<file path="config.mk">
export PLATFORM = ihp-sg13g2
export DESIGN_NAME = multicycle_ctrl
export DESIGN_NICKNAME = d
export VERILOG_FILES = /design/src/rtl/ctrl_pkg.sv /design/src/rtl/ctrl_wait_timer.sv /design/src/rtl/multicycle_ctrl.sv
export SDC_FILE = /design/constraint.sdc
export NUM_CORES = 1
export LEC_CHECK = 0
export ABC_AREA = 1
export CAP_MARGIN = 25
export CORE_AREA = 35 35 98 101
export DETAILED_ROUTE_END_ITERATION = 12
export DIE_AREA = 0 0 133 136
export DONT_BUFFER_PORTS = 1
export SLEW_MARGIN = 15
export SYNTH_ARGS = -nofsm -noshare
export SYNTH_HDL_FRONTEND = slang
export SYNTH_SLANG_ARGS = --single-unit
</file>
<file path="constraint.sdc">
create_clock -name clk -period 2.6 [get_ports clk]
set_input_delay 0.52 -clock clk [delete_from_list [all_inputs] [get_ports clk]]
set_output_delay 0.52 -clock clk [all_outputs]
set_load 0.005 [all_outputs]
</file>
<file path="src/rtl/ctrl_pkg.sv">
// Shared definitions for the multicycle controller: opcode map, state
// encoding, PC-source select codes and small opcode classification helpers.
package ctrl_pkg;

  // Controller states; the 3-bit value is visible on the state port.
  typedef enum logic [2:0] {
    ST_FETCH     = 3'd0,
    ST_EXECUTE   = 3'd1,
    ST_MEM_RD    = 3'd2,
    ST_MEM_WR    = 3'd3,
    ST_WRITEBACK = 3'd4,
    ST_HALT      = 3'd5,
    ST_FAULT     = 3'd6
  } state_t;

  // Opcode map (low four bits of the IR opcode field).
  localparam logic [3:0] OP_ADDI = 4'd0;
  localparam logic [3:0] OP_ADD  = 4'd1;
  localparam logic [3:0] OP_LW   = 4'd2;
  localparam logic [3:0] OP_SUBI = 4'd3;
  localparam logic [3:0] OP_SUB  = 4'd4;
  localparam logic [3:0] OP_BEQ  = 4'd5;
  localparam logic [3:0] OP_BNE  = 4'd6;
  localparam logic [3:0] OP_SLT  = 4'd7;
  localparam logic [3:0] OP_SLTI = 4'd8;
  localparam logic [3:0] OP_JUMP = 4'd9;
  localparam logic [3:0] OP_SW   = 4'd10;
  localparam logic [3:0] OP_SRA  = 4'd11;
  localparam logic [3:0] OP_SLL  = 4'd12;
  localparam logic [3:0] OP_HLT  = 4'd13;
  localparam logic [3:0] OP_NAND = 4'd14;
  localparam logic [3:0] OP_BLT  = 4'd15;

  // PC-source select codes.
  localparam logic [1:0] PC_SRC_NEXT   = 2'b00;
  localparam logic [1:0] PC_SRC_BRANCH = 2'b01;
  localparam logic [1:0] PC_SRC_JUMP   = 2'b10;

  // Register-to-register / immediate ALU instructions that finish in WRITEBACK.
  function automatic logic is_alu_op(input logic [3:0] op);
    case (op)
      OP_ADDI, OP_ADD, OP_SUBI, OP_SUB, OP_SLT,
      OP_SLTI, OP_SRA, OP_SLL, OP_NAND: return 1'b1;
      default:                          return 1'b0;
    endcase
  endfunction

  // Conditional branches resolved in EXECUTE.
  function automatic logic is_branch(input logic [3:0] op);
    return (op == OP_BEQ) || (op == OP_BNE) || (op == OP_BLT);
  endfunction

  // Branch condition from the ALU flags.
  function automatic logic branch_taken(input logic [3:0] op,
                                        input logic      zf,
                                        input logic      nf);
    case (op)
      OP_BEQ:  return zf;
      OP_BNE:  return !zf;
      OP_BLT:  return nf;
      default: return 1'b0;
    endcase
  endfunction

endpackage

</file>
<file path="src/rtl/ctrl_wait_timer.sv">
// Bounded memory-wait counter shared by FETCH, MEM_RD and MEM_WR.
// expired is high while the count sits at TIMEOUT; TIMEOUT=0 never expires.
module ctrl_wait_timer #(
  parameter int TIMEOUT = 15
) (
  input  logic clk,
  input  logic rst,
  input  logic clr,
  input  logic inc,
  output logic expired
);

  localparam int CW = (TIMEOUT > 0) ? $clog2(TIMEOUT + 1) : 1;
  localparam logic [CW-1:0] LIMIT = CW'(TIMEOUT);
  localparam bit ENABLED = (TIMEOUT != 0);

  logic [CW-1:0] cnt_reg;

  // Count waiting cycles; saturate at the limit so the disabled case stays at 0.
  always_ff @(posedge clk) begin
    if (rst || clr) begin
      cnt_reg <= '0;
    end else if (inc && (cnt_reg != LIMIT)) begin
      cnt_reg <= cnt_reg + 1'b1;
    end
  end

  assign expired = ENABLED && (cnt_reg == LIMIT);

endmodule

</file>
<file path="src/rtl/multicycle_ctrl.sv">
// Multicycle control unit for the 8-bit CPU: sequences fetch / execute /
// memory / writeback, drives datapath strobes, traps illegal opcodes and
// memory timeouts into a sticky FAULT, and resumes from HALT.
// Optional feature macro: CTRL_PERF_EN builds the retired-instruction counter;
// without it retired is constant 0.
module multicycle_ctrl
  import ctrl_pkg::*;
#(
  parameter int OPC_W   = 4,
  parameter int TIMEOUT = 15,
  parameter int CNT_W   = 16
) (
  input  logic             clk,
  input  logic             rst,
  input  logic [OPC_W-1:0] opcode,
  input  logic             zero_flag,
  input  logic             neg_flag,
  input  logic             mem_ready,
  input  logic             resume,
  output logic             mem_read,
  output logic             mem_write,
  output logic             reg_write,
  output logic             ir_write,
  output logic             alu_en,
  output logic             pc_write,
  output logic [1:0]       pc_src,
  output logic [2:0]       state,
  output logic             fault,
  output logic [CNT_W-1:0] retired
);

  state_t     state_reg;
  state_t     state_next;
  logic [3:0] op;
  logic       op_illegal;
  logic       wait_expired;
  logic       waiting;

  assign op = opcode[3:0];

  // Any set bit above the 4-bit opcode map makes the instruction illegal.
  generate
    if (OPC_W > 4) begin : g_wide_opc
      assign op_illegal = |opcode[OPC_W-1:4];
    end else begin : g_narrow_opc
      assign op_illegal = 1'b0;
    end
  endgenerate

  // A wait state with the RAM not yet ready.
  assign waiting = ((state_reg == ST_FETCH) || (state_reg == ST_MEM_RD) ||
                    (state_reg == ST_MEM_WR)) && !mem_ready;

  // Any state change restarts the wait budget, so each wait state starts at 0.
  ctrl_wait_timer #(
    .TIMEOUT(TIMEOUT)
  ) u_wait_timer (
    .clk    (clk),
    .rst    (rst),
    .clr    (state_next != state_reg),
    .inc    (waiting),
    .expired(wait_expired)
  );

  // State register.
  always_ff @(posedge clk) begin
    if (rst) begin
      state_reg <= ST_FETCH;
    end else begin
      state_reg <= state_next;
    end
  end

  // Next-state logic; mem_ready beats the timeout when both land together.
  always_comb begin
    state_next = state_reg;
    case (state_reg)
      ST_FETCH: begin
        if (mem_ready)         state_next = ST_EXECUTE;
        else if (wait_expired) state_next = ST_FAULT;
      end
      ST_EXECUTE: begin
        if (op_illegal)          state_next = ST_FAULT;
        else if (is_alu_op(op))  state_next = ST_WRITEBACK;
        else if (op == OP_LW)    state_next = ST_MEM_RD;
        else if (op == OP_SW)    state_next = ST_MEM_WR;
        else if (op == OP_HLT)   state_next = ST_HALT;
        else                     state_next = ST_FETCH;
      end
      ST_MEM_RD: begin
        if (mem_ready)         state_next = ST_WRITEBACK;
        else if (wait_expired) state_next = ST_FAULT;
      end
      ST_MEM_WR: begin
        if (mem_ready)         state_next = ST_FETCH;
        else if (wait_expired) state_next = ST_FAULT;
      end
      ST_WRITEBACK: state_next = ST_FETCH;
      ST_HALT: begin
        if (resume) state_next = ST_FETCH;
      end
      ST_FAULT: state_next = ST_FAULT;
      default:  state_next = ST_FAULT;
    endcase
  end

  // Datapath strobes; everything is forced low while reset is asserted.
  always_comb begin
    mem_read  = 1'b0;
    mem_write = 1'b0;
    reg_write = 1'b0;
    ir_write  = 1'b0;
    alu_en    = 1'b0;
    pc_write  = 1'b0;
    pc_src    = PC_SRC_NEXT;
    fault     = 1'b0;
    if (!rst) begin
      case (state_reg)
        ST_FETCH: begin
          mem_read = 1'b1;
          ir_write = mem_ready;
        end
        ST_EXECUTE: begin
          if (!op_illegal) begin
            alu_en = 1'b1;
            if (is_branch(op)) begin
              pc_write = 1'b1;
              if (branch_taken(op, zero_flag, neg_flag)) pc_src = PC_SRC_BRANCH;
            end else if (op == OP_JUMP) begin
              pc_write = 1'b1;
              pc_src   = PC_SRC_JUMP;
            end
          end
        end
        ST_MEM_RD: mem_read = 1'b1;
        ST_MEM_WR: begin
          mem_write = 1'b1;
          pc_write  = mem_ready;
        end
        ST_WRITEBACK: begin
          reg_write = 1'b1;
          pc_write  = 1'b1;
        end
        ST_HALT:  pc_write = resume;
        ST_FAULT: fault = 1'b1;
        default: ;
      endcase
    end
  end

  assign state = state_reg;

`ifdef CTRL_PERF_EN
  logic [CNT_W-1:0] retired_reg;

  // One count per pc_write pulse, i.e. per completed instruction or resume.
  always_ff @(posedge clk) begin
    if (rst) begin
      retired_reg <= '0;
    end else if (pc_write) begin
      retired_reg <= retired_reg + 1'b1;
    end
  end

  assign retired = retired_reg;
`else
  assign retired = '0;
`endif

endmodule

</file>
### After elaboration in Yosys (flattened, before gate mapping)

Memory sizes are Yosys's and may differ from the RTL's.
Index checks and enable logic that the tools add are counted.

* output and inout port bits: 28
* word-level logic and storage cells: 67
* register bits: 7
* bits in read-only memories: 16
* memories: 1
* input bits: 10

* reduce and logical (&&, ||, !) cells: 11
* add/subtract/negate cells: 1
* multiplexer cells: 36
* equality and inequality tests: 16

Memory list
* (no name shown): words 16, width 1, read ports 1, clocked after memory_dff 0, wr ports 0, RTL line ctrl_pkg.sv:41 `case (op)`

Operators with widths (count)
* 3-bit 2-to-1 mux: 9
* 4-bit == test (second input constant): 5
* 1-bit 2-to-1 mux: 20
* 3-bit one-hot mux with 6 select lines: 1
* 3-bit == test (second input constant): 3
* 4-bit by 3-bit == test with 1-bit output (second input constant): 2
* 2-bit 2-to-1 mux: 4
* 3-bit by 2-bit == test with 1-bit output (second input constant): 2
* 1-bit logical OR: 5
* 4-bit by 1-bit adder with 4-bit output (second input constant): 1
* 4-bit by 2-bit == test with 1-bit output (second input constant): 1
* 4-bit inequality test (second input constant): 1
* 1-bit one-hot mux with 4 select lines: 1
* 3-bit by 1-bit == test with 1-bit output (second input constant): 1
* 3-bit logical NOT: 1
* 3-bit inequality test: 1
* 1-bit one-hot mux with 3 select lines: 1
* 1-bit logical AND: 2
* 1-bit logical NOT: 2
* 2-bit OR reduction: 1

### Depth between registers and ports, before layout

Gate-level depths: netlist (run 1).

* depth in word-level cells: 10
* depth in mapped cells: 11
* gate-level depth less buffers: 10

### By module

From an unflattened synthesis (run 1), not the netlist that was laid out.

* cells, all modules: 142
* area total of the unflattened synthesis: 1475.1 um^2

By module, submodules not included
* multicycle_ctrl: instances 1, seq. area each 147.0 um^2, area an instance 1092.2 um^2, cells an instance 113
* ctrl_wait_timer: instances 1, seq. area each 196.0 um^2, area an instance 382.8 um^2, cells an instance 29

### Worst setup path after synthesis (run 1)

Ideal clock, no wire load.

* path kind: input to output
* start point: input port mem_ready
* end point: output port pc_write
* arrival: 1.033 ns
* stages: 8
* path slack: 1.047 ns
* required time: 2.080 ns
* cells stage by stage: inv_1 nand2_2 nor2_1 nand2_2 nand2_1 nor3_1 o21ai_1 nand2_1

* word-level cells in the longest chain between the ends: 2

Ends and longest elaborated chain
* start: declaration: RTL line multicycle_ctrl.sv:18 `input logic mem_ready,`
* 1-bit one-hot mux with 4 select lines: RTL line multicycle_ctrl.sv:118 `case (state_reg)`
* 1-bit 2-to-1 mux: RTL line multicycle_ctrl.sv:117 `if (!rst) begin`
* end: declaration: RTL line multicycle_ctrl.sv:25 `output logic pc_write,`

No other way between the ends.

### Worst setup path in the final report (run 1)

* start point: register state_reg[2] (netlist: state[2])
* end point: output port pc_write

* word-level cells in the longest chain between the ends: 3
* elaborated cells between the ends (all ways): 6
* those cells by class: eq/ne: 4; mux: 2

Ends and longest elaborated chain
* start: declaration: RTL line multicycle_ctrl.sv:32 `state_t state_reg;`
* start signal: assignment: RTL line multicycle_ctrl.sv:70 `state_reg <= state_next;`
* 3-bit == test (tied with other cells): RTL line multicycle_ctrl.sv:118
* 1-bit one-hot mux with 4 select lines *: RTL line multicycle_ctrl.sv:118
* 1-bit 2-to-1 mux *: RTL line multicycle_ctrl.sv:117

Mark *: on every way between the ends. The rest lies on a longest branch, timed or not.

==> flow_summary.toml, run 1 <==
[power_and_ir_drop]
vdd_drop_max_mv = 1.25
cellPowerDensity_nw_per_um2 = 173
netSwitchingFraction = 0.240
p_int_mw = 0.189
switching_power_mw = 0.0595
clkPwrFrac = 0.210
p_comb_frac = 0.174
p_leak_nw = 147
p_seq_frac = 0.616

[status]
status = "completed"

[sta]
drv_fanout = 0
fin_worst_skew_ns = 0.00589
hold_viol_final = 0
relSlewSlack = 0.903
maxSlewViolCount = 0
hold-worst-slack_ns = 0.369
max_slew.worst_pin.slew_ns = 0.244
max_freq_mhz = 592
fin_tns_setup_ns = 0
grt_setup_unrepaired = "false"
setup_violations = 0
period_minus_slack_ns = 1.69
finalCritPeriodShare = 0.649

[layout]
final_cell_area_sq_um = 1440
largest_reg_flops = 4
syn_to_final_growth_pct = 3.26
drive_gt1_frac = 0.163
final_net_count = 146
diodes = 0

[synth]
synth_seq_area_share = 0.247
syn-cell-area_sq_um = 1390
synth_comb_area_leader = "simple AND/OR/NAND/NOR gates"
synthXorXnorAreaFrac = 0.0209
ys_ff_latch = 7
synth.yosys.warnings = 1
ys_types = 28
synth-simple-area-share = 0.491
synthCells = 127
synth-compound-area-share = 0.0653
synth_mux_area_frac = 0
syn_avg_cell_area_sq_um = 10.9

[clocking]
cts_buffer_depth = 2
cts_hold_buffers = 0
cts_buffers = 3
cts_setup_buffers = 0
cts_sinks = 7
clkLatencyLatePin_ns = 0.16
cts_resized = 0
cts_root_buf = "buf_2"
clk_pin_slew_ns = 0.05
cts_max_level = 1
cts_tree = "done"

[global_routing]
grt_start_max_net_pins = 11
grt_usage = 0.0268
grt_remaining_overflow = 0
antenna_found_initial = 0
grt_pass1_wl_um = 4980
grt_pass1_vias = 707

[die]
die_h_um = 136
core_area_sq_um = 3800
dieArea_sq_um = 18100
std_cell_rows = 16
taps = 0
initial_utilization = 0.365
ioPinCount = 38
fp.dieW_um = 133

[placement]
dpl_cell_area_sq_um = 1400
hpwl_um = 3110
gp_congestion = 0.525
port_buffers = 0

[critical_path]
worst_setup_path_end_kind = "primary output"
crit_path_start_kind = "flop"
crit_fanout = 7
critPathKind = "reg -> out"
worstPathArrival_ns = 1.17
required_ns = 2.08

[drt]
drc = 0
first_pass_iters = 4
post_drt_wl_per_cell_um = 25.4
vias = 678
wl_um = 3430
drt_iter0_drc = 23
avgViaCountPerCell = 5.02
ant_nets = 0

[run]
max_cap_viol_count = 0

[hold_path]
worstHoldPathType = "reg -> reg"
[through the flow]
| step | setup slack, ns | total power, mW | util | instances |
|---|---|---|---|---|
| after floorplan | 1.05 | 0.196 | - | 148 |
| after global placement | 0.968 | 0.196 | 0.369 | 131 |
| after detailed placement | 0.918 | 0.197 | 0.369 | 131 |
| after CTS | 0.871 | 0.249 | 0.377 | 135 |
| after global routing | 0.792 | 0.262 | 0.377 | 135 |
| final | 0.912 | 0.248 | 0.377 | 135 |
[cell families after synthesis]
family	count (synthesis)
other	2
flip-flops	7
XOR/XNOR	2
AO/OA/AOI/OAI	9
AND/OR/NAND/NOR	76
buffers and inverters	31
[cell type report]
class	count	area (sq um)
clock buffers	3	27.2
clock inverters	1	5.44
fillers	270	2370
inverters	13	83.5
multi-input cells	87	802
flip-flops and latches	7	343
tie cells	23	167
repair buffers	1	7.26
[power groups by stage]
| stage | clock (mW) | combinational, mW | sequential [mW] |
|---|---|---|---|
| after floorplan | 0 | 0.0417 | 0.154 |
| after global placement | 0 | 0.0407 | 0.155 |
| after detailed placement | 0 | 0.0413 | 0.155 |
| after CTS | 0.0545 | 0.0414 | 0.153 |
| after global routing | 0.0588 | 0.0502 | 0.153 |
| final | 0.0521 | 0.0433 | 0.153 |
[worst max-delay path: stages (launching register included)]
cell and delay [ns]:
dfrbpq_1 0.21, buf_1 0.20, inv_8 0.05, nand2_2 0.06
nor2_1 0.10, nand2_2 0.09, nand2_1 0.07, nor3_1 0.04
o21ai_1 0.09, nand2_1 0.09
[final timing paths]
kind,start,slack (ns),cells past startpoint,end
worst max-delay path,state[2],0.91,9,pc_write
worst min-delay path,u_wait_timer.cnt_reg[3],0.37,2,u_wait_timer.cnt_reg[3]
worst max register to register,state[2],1.32,11,u_wait_timer.cnt_reg[2]
worst min register to register,u_wait_timer.cnt_reg[3],0.37,2,u_wait_timer.cnt_reg[3]
[Yosys cell counts (all sizes together)]
cell type  count  area share
nor4           1      0.0078
a221oi         1       0.010
inv           13       0.060
nand2b         2       0.013
xor2           1       0.010
buf           18        0.11
a21o           1      0.0091
a21oi          3       0.020
nor2          20        0.12
nor2b          9       0.072
nand4          1      0.0078
tiehi          1      0.0052
xnor2          1       0.010
tielo          1      0.0052
nor3          12       0.084
nand2         26        0.15
nand3b         1      0.0091
and2           1      0.0065
or2            1      0.0065
nand3          2       0.013
dfrbpq         7        0.25
o21ai          4       0.026
[layout by cell type (no fill, tap or decap), drive strengths merged, types with 2 or more instances in the layout]
cell type  instances
nor3              12
nor2              20
o21ai              4
nand3              2
buf                4
nor2b              9
nand2b             2
a21oi              3
dfrbpq             7
tiehi              7
inv               14
tielo             16
nand2             26
[routing by layer]
metal | vias to the layer above | wire length (um) | track usage
Metal5 | - | 0 | 0
Metal4 | 0 | 54 | 0
Metal3 | 10 | 1930 | 0.0524
Metal2 | 290 | 1450 | 0.0550
Metal1 | 378 | - | -
(Power assumes the default switching activity.)
==> run 2: changes to the inputs <==
- clock period: 2.6 -> 1.4 ns (I/O delays scaled with it)
==> run 2 against run 1 <==
Net effect: register-to-register slack got worse by 0.97 ns; utilization increased by 0.81 points; power increased by 83%; combinational power increased by 88%; critical endpoint unchanged; first-iteration DRC count decreased by 35%; die area unchanged; clock skew decreased by 0.0020 ns; largest cell class unchanged; sequential share of layout area decreased by 0.13 points; sequential power increased by 88%.
==> flow_summary.toml, run 2 (synthesized netlist as in run 1, its figures left out) <==
[global_routing]
use_metal2 = 0.0558
busiest_layer = "Metal2"
grt_pass1_vias = 769
grt_start_max_net_pins = 11
use_metal4 = 0
grt_remaining_overflow = 0
grt_pass1_wl_um = 5220
antenna_found_initial = 0
grt_usage = 0.0271
grtUsagemetal3 = 0.0526

[clocking]
cts_root_buf = "buf_2"
cts_setup_buffers = 0
cts_sinks = 7
clkLatencyLatePin_ns = 0.15
cts_buffers = 3
clk_pin_slew_ns = 0.05
cts_max_level = 1
cts_buffer_depth = 2
cts_tree = "done"

[placement]
place_worst_setup_slack_ns = 0.185
dpl_cell_area_sq_um = 1420
placedCellCount = 133
hpwl_um = 3130
port_buffers = 0
gp_congestion = 0.519

[sta]
maxSlewViolCount = 0
max_slew.worst_pin.slew_ns = 0.241
setup_violations = 0
finalCritPeriodShare = 0.893
max_freq_mhz = 800
drv_fanout = 0
hold_viol_final = 0
setup_ws_ns = 0.149
fin_tns_setup_ns = 0
fin_worst_skew_ns = 0.00394
period_minus_slack_ns = 1.25
relSlewSlack = 0.904
grt_setup_unrepaired = "false"

[drt]
wl_um = 3440
wl_metal2_um = 1540
drc = 0
wl_metal3_um = 1890
avgViaCountPerCell = 5.01
drt_iter0_drc = 15
post_drt_wl_per_cell_um = 25.1
vias = 687
first_pass_iters = 4
wl_metal4_um = 13
ant_nets = 0

[layout]
diodes = 0
largest_reg_flops = 4
instances_no_fill = 137
most-common-layout-cells = "18 x nand2_1, 16 x tielo, 13 x inv_1, 13 x nor2_1, 11 x nor3_1"
drive_gt1_frac = 0.204
final_cell_area_sq_um = 1470
syn_to_final_growth_pct = 5.48
final_net_count = 148
mostFrequentLayoutCell = "nand2_1"

[power_and_ir_drop]
netSwitchingFraction = 0.225
p_int_mw = 0.353
p_comb_frac = 0.179
cellPowerDensity_nw_per_um2 = 311
vdd_drop_max_mv = 1.39
p_leak_nw = 144
clkPwrFrac = 0.192
finalPower_mw = 0.456
p_seq_frac = 0.629
switching_power_mw = 0.102

[status]
status = "completed"

[critical_path]
required_ns = 1.12
timing.rr.end = "u_wait_timer.cnt_reg[2]"
crit_fanout = 8
worstPathCellList = "inv_1 -> nand2_1 -> nor2_1 -> nand2_2 -> nand2_1 -> nor3_1 -> o21ai_1 -> nand2_2"
slowest_stage = "dfrbpq_2"
reg2reg_setup_slack_ns = 0.35
reg2reg_from = "state[1]"
reg2regPathDepth = 10
critPathKind = "reg -> out"
worst_setup_path_end_kind = "primary output"
crit_path_start_kind = "flop"
cp_top_family = "simple AND/OR/NAND/NOR gates"
worst-path-buf-inv = 1
slowest_delay_ns = 0.22
worstPathArrival_ns = 0.97
cp-startpoint = "state[1]"

[hold_path]
min_path_cells = 1
min_to = "state[1]"
min_from = "rst"
worstHoldPathType = "in -> reg"

[die]
fp.dieW_um = 133
initial_utilization = 0.365
core_area_sq_um = 3800
ioPinCount = 38
taps = 0
dieArea_sq_um = 18100
std_cell_rows = 16
die_h_um = 136

[run]
max_cap_viol_count = 0
[run 2: cell types whose count changed in the layout (fill, tap and decap cells not counted)]
cell / before / now
nand2_2: 7 / 8
nand2_1: 19 / 18
nor2_1: 15 / 13
dfrbpq_1: 7 / 4
buf_1: 1 / 3
dfrbpq_2: 0 / 3
nor2_2: 5 / 7
[run 2: power groups by stage]
stage / Clock [mW] / Sequential [mW] / Combinational, mW
6_report: 0.0874 / 0.287 / 0.0814
5_1_grt: 0.102 / 0.287 / 0.0952
3_3_place_gp: 0 / 0.289 / 0.0757
4_1_cts: 0.0924 / 0.285 / 0.0777
3_5_place_dp: 0 / 0.289 / 0.0776
2_1_floorplan: 0 / 0.286 / 0.0774
[run 2: worst reg2reg max path: stages (launching register included)]
cell and delay (ns):
dfrbpq_2 0.23, inv_1 0.06, nand2_2 0.06, nor2_2 0.05, nand2_1 0.07, nand2_2 0.06, nor3_1 0.09, nand2_1 0.08
nor2_2 0.06, nand2_2 0.10, nor2b_2 0.06
[run 2: area by class of cell]
cell class | instances | area, sq um
Fill cell | 279 | 2340
Multi-Input combinational cell | 87 | 813
Sequential cell | 7 | 348
Tie cell | 23 | 167
Inverter | 13 | 83.5
Clock buffer | 3 | 27.2
Timing Repair Buffer | 3 | 21.8
Clock inverter | 1 | 5.44
[run 2: worst max path at each step]
stage | to | slack (ns) | depth (start not counted)
CTS | pc_src[0] | 0.04 | 6
global placement | pc_src[0] | 0.24 | 6
detailed placement | pc_write | 0.18 | 8
global route | pc_write | 0.004 | 8
floorplan | pc_write | 0.33 | 8
finish | pc_write | 0.15 | 8
[run 2: layer usage]
metal	vias up	share of wire
Metal1	382	-
Metal2	300	0.45
Metal3	5	0.55
Metal4	0	0.0038
Metal5	-	0
[run 2: what timing repair did]
action                     in CTS  in global routing
setup endpoints to repair       0                  2
gates resized for setup         0                  6
hold buffers                    0                  0
[run 2: metrics by stage]
step,util,hold slack (ns)
final,0.385,0.185
after global routing,0.385,0.179
after CTS,0.381,0.184
after detailed placement,0.373,0.346
after global placement,0.373,0.345
after floorplan,-,0.342
==> run 3: changes to the inputs <==
- PLACE_DENSITY: unset -> 0.48
==> run 3 against run 2 <==
Net effect: global-route usage down 0.061 points; clock-buffer cell count unchanged; die area unchanged; flip-flop and latch count unchanged; critical endpoint is now pc_src[0].
==> flow_summary.toml, run 3 (synthesized netlist as in run 1, its figures left out) <==
[status]
status = "completed"

[layout]
mostFrequentLayoutCell = "nand2_1"
diodes = 0
drive_gt1_frac = 0.168
final_cell_area_sq_um = 1450
largest_reg_flops = 4
instances_no_fill = 137
final_net_count = 148
most-common-layout-cells = "19 x nand2_1, 16 x tielo, 15 x nor2_1, 13 x inv_1, 11 x nor3_1"
syn_to_final_growth_pct = 4.44

[sta]
period_minus_slack_ns = 1.28
grt_setup_unrepaired = "false"
relSlewSlack = 0.922
fin_tns_setup_ns = 0
max_freq_mhz = 782
hold_viol_final = 0
maxSlewViolCount = 0
max_slew.worst_pin.slew_ns = 0.196
fin_worst_skew_ns = 0.000150
setup_ws_ns = 0.121
finalCritPeriodShare = 0.914
drv_fanout = 0
setup_violations = 0

[drt]
wl_metal4_um = 13
drc = 0
vias = 659
first_pass_iters = 4
post_drt_wl_per_cell_um = 24.4
wl_metal2_um = 1730
drt_iter0_drc = 37
avgViaCountPerCell = 4.81
wl_metal3_um = 1600
wl_um = 3350
ant_nets = 0

[placement]
dpl_cell_area_sq_um = 1420
gp_congestion = 0.513
placedCellCount = 133
hpwl_um = 3030
place_worst_setup_slack_ns = 0.241
port_buffers = 0

[clocking]
cts_sinks = 7
clk_pin_slew_ns = 0.04
cts_buffers = 3
cts_buffer_depth = 2
clkLatencyLatePin_ns = 0.15
cts_max_level = 1
cts_tree = "done"
cts_root_buf = "buf_2"

[die]
ioPinCount = 38
core_area_sq_um = 3800
die_h_um = 136
dieArea_sq_um = 18100
fp.dieW_um = 133
taps = 0
std_cell_rows = 16
initial_utilization = 0.365

[power_and_ir_drop]
p_leak_nw = 146
cellPowerDensity_nw_per_um2 = 311
vdd_drop_max_mv = 2.98

[global_routing]
grt_usage = 0.0265
grt_pass1_vias = 745
grt_remaining_overflow = 0
antenna_found_initial = 0
grt_pass1_wl_um = 5060
grt_start_max_net_pins = 11

[critical_path]
worstPathArrival_ns = 1.00
crit_path_start_kind = "flop"
reg2reg_setup_slack_ns = 0.30
critPathKind = "reg -> out"
required_ns = 1.12
crit_fanout = 5
worst_setup_path_end_kind = "primary output"

[run]
max_cap_viol_count = 0

[hold_path]
worstHoldPathType = "in -> reg"
run 3: cell types whose count changed in the layout (fill, tap and decap cells not counted):
cell      previous run  this run
nor2_1              13        15
dfrbpq_2             3         1
nor2_2               7         5
nand2_2              8         7
nand2_1             18        19
dfrbpq_1             4         6
run 3: path summary, 6_finish.rpt:
kind / start / to / cells past startpoint
worst max-delay path: state[1] / pc_src[0] / 6
worst min-delay path: rst / state[1] / 1
worst max register to register: state[0] / u_wait_timer.cnt_reg[0] / 9
worst min register to register: u_wait_timer.cnt_reg[3] / u_wait_timer.cnt_reg[3] / 2
run 3: power breakdown:
group / switching [mW] / total (mW) / internal, mW
sequential: 0.00562 / 0.284 / 0.279
clock: 0.0424 / 0.0869 / 0.0443
combinational: 0.0518 / 0.0808 / 0.0289
run 3: final cells by class:
class	instances	area (sq um)
tie cells	23	167
multi-input cells	87	802
fillers	276	2350
clock inverters	1	5.44
repair buffers	3	21.8
flip-flops and latches	7	345
inverters	13	83.5
clock buffers	3	27.2
run 3: metrics by stage:
step                      hold slack (ns)  utilization  power [mW]
after floorplan                     0.342            -       0.364
after global placement              0.349        0.373       0.366
after detailed placement            0.352        0.373       0.366
after CTS                           0.191        0.381       0.454
after global routing                0.184        0.382       0.480
final                               0.191        0.382       0.452
run 3: worst max-delay path, cell delays in order (launching register included):
cell,delay (ns)
dfrbpq_1,0.23
inv_1,0.07
nand2_2,0.08
nor2_2,0.09
inv_1,0.07
nor2_1,0.15
nor2b_1,0.18
run 3: timing repair:
action,in CTS,in global routing
endpoints found under the setup margin,0,2
hold buffers,0,0
resized for setup,0,1
setup buffers,0,0
run 3: layer usage:
layer   up-vias  global-route usage  share of wire
Metal5        -                   0              0
Metal3        4              0.0451           0.48
Metal1      384                   -              -
Metal4        0                   0         0.0039
Metal2      271              0.0626           0.52
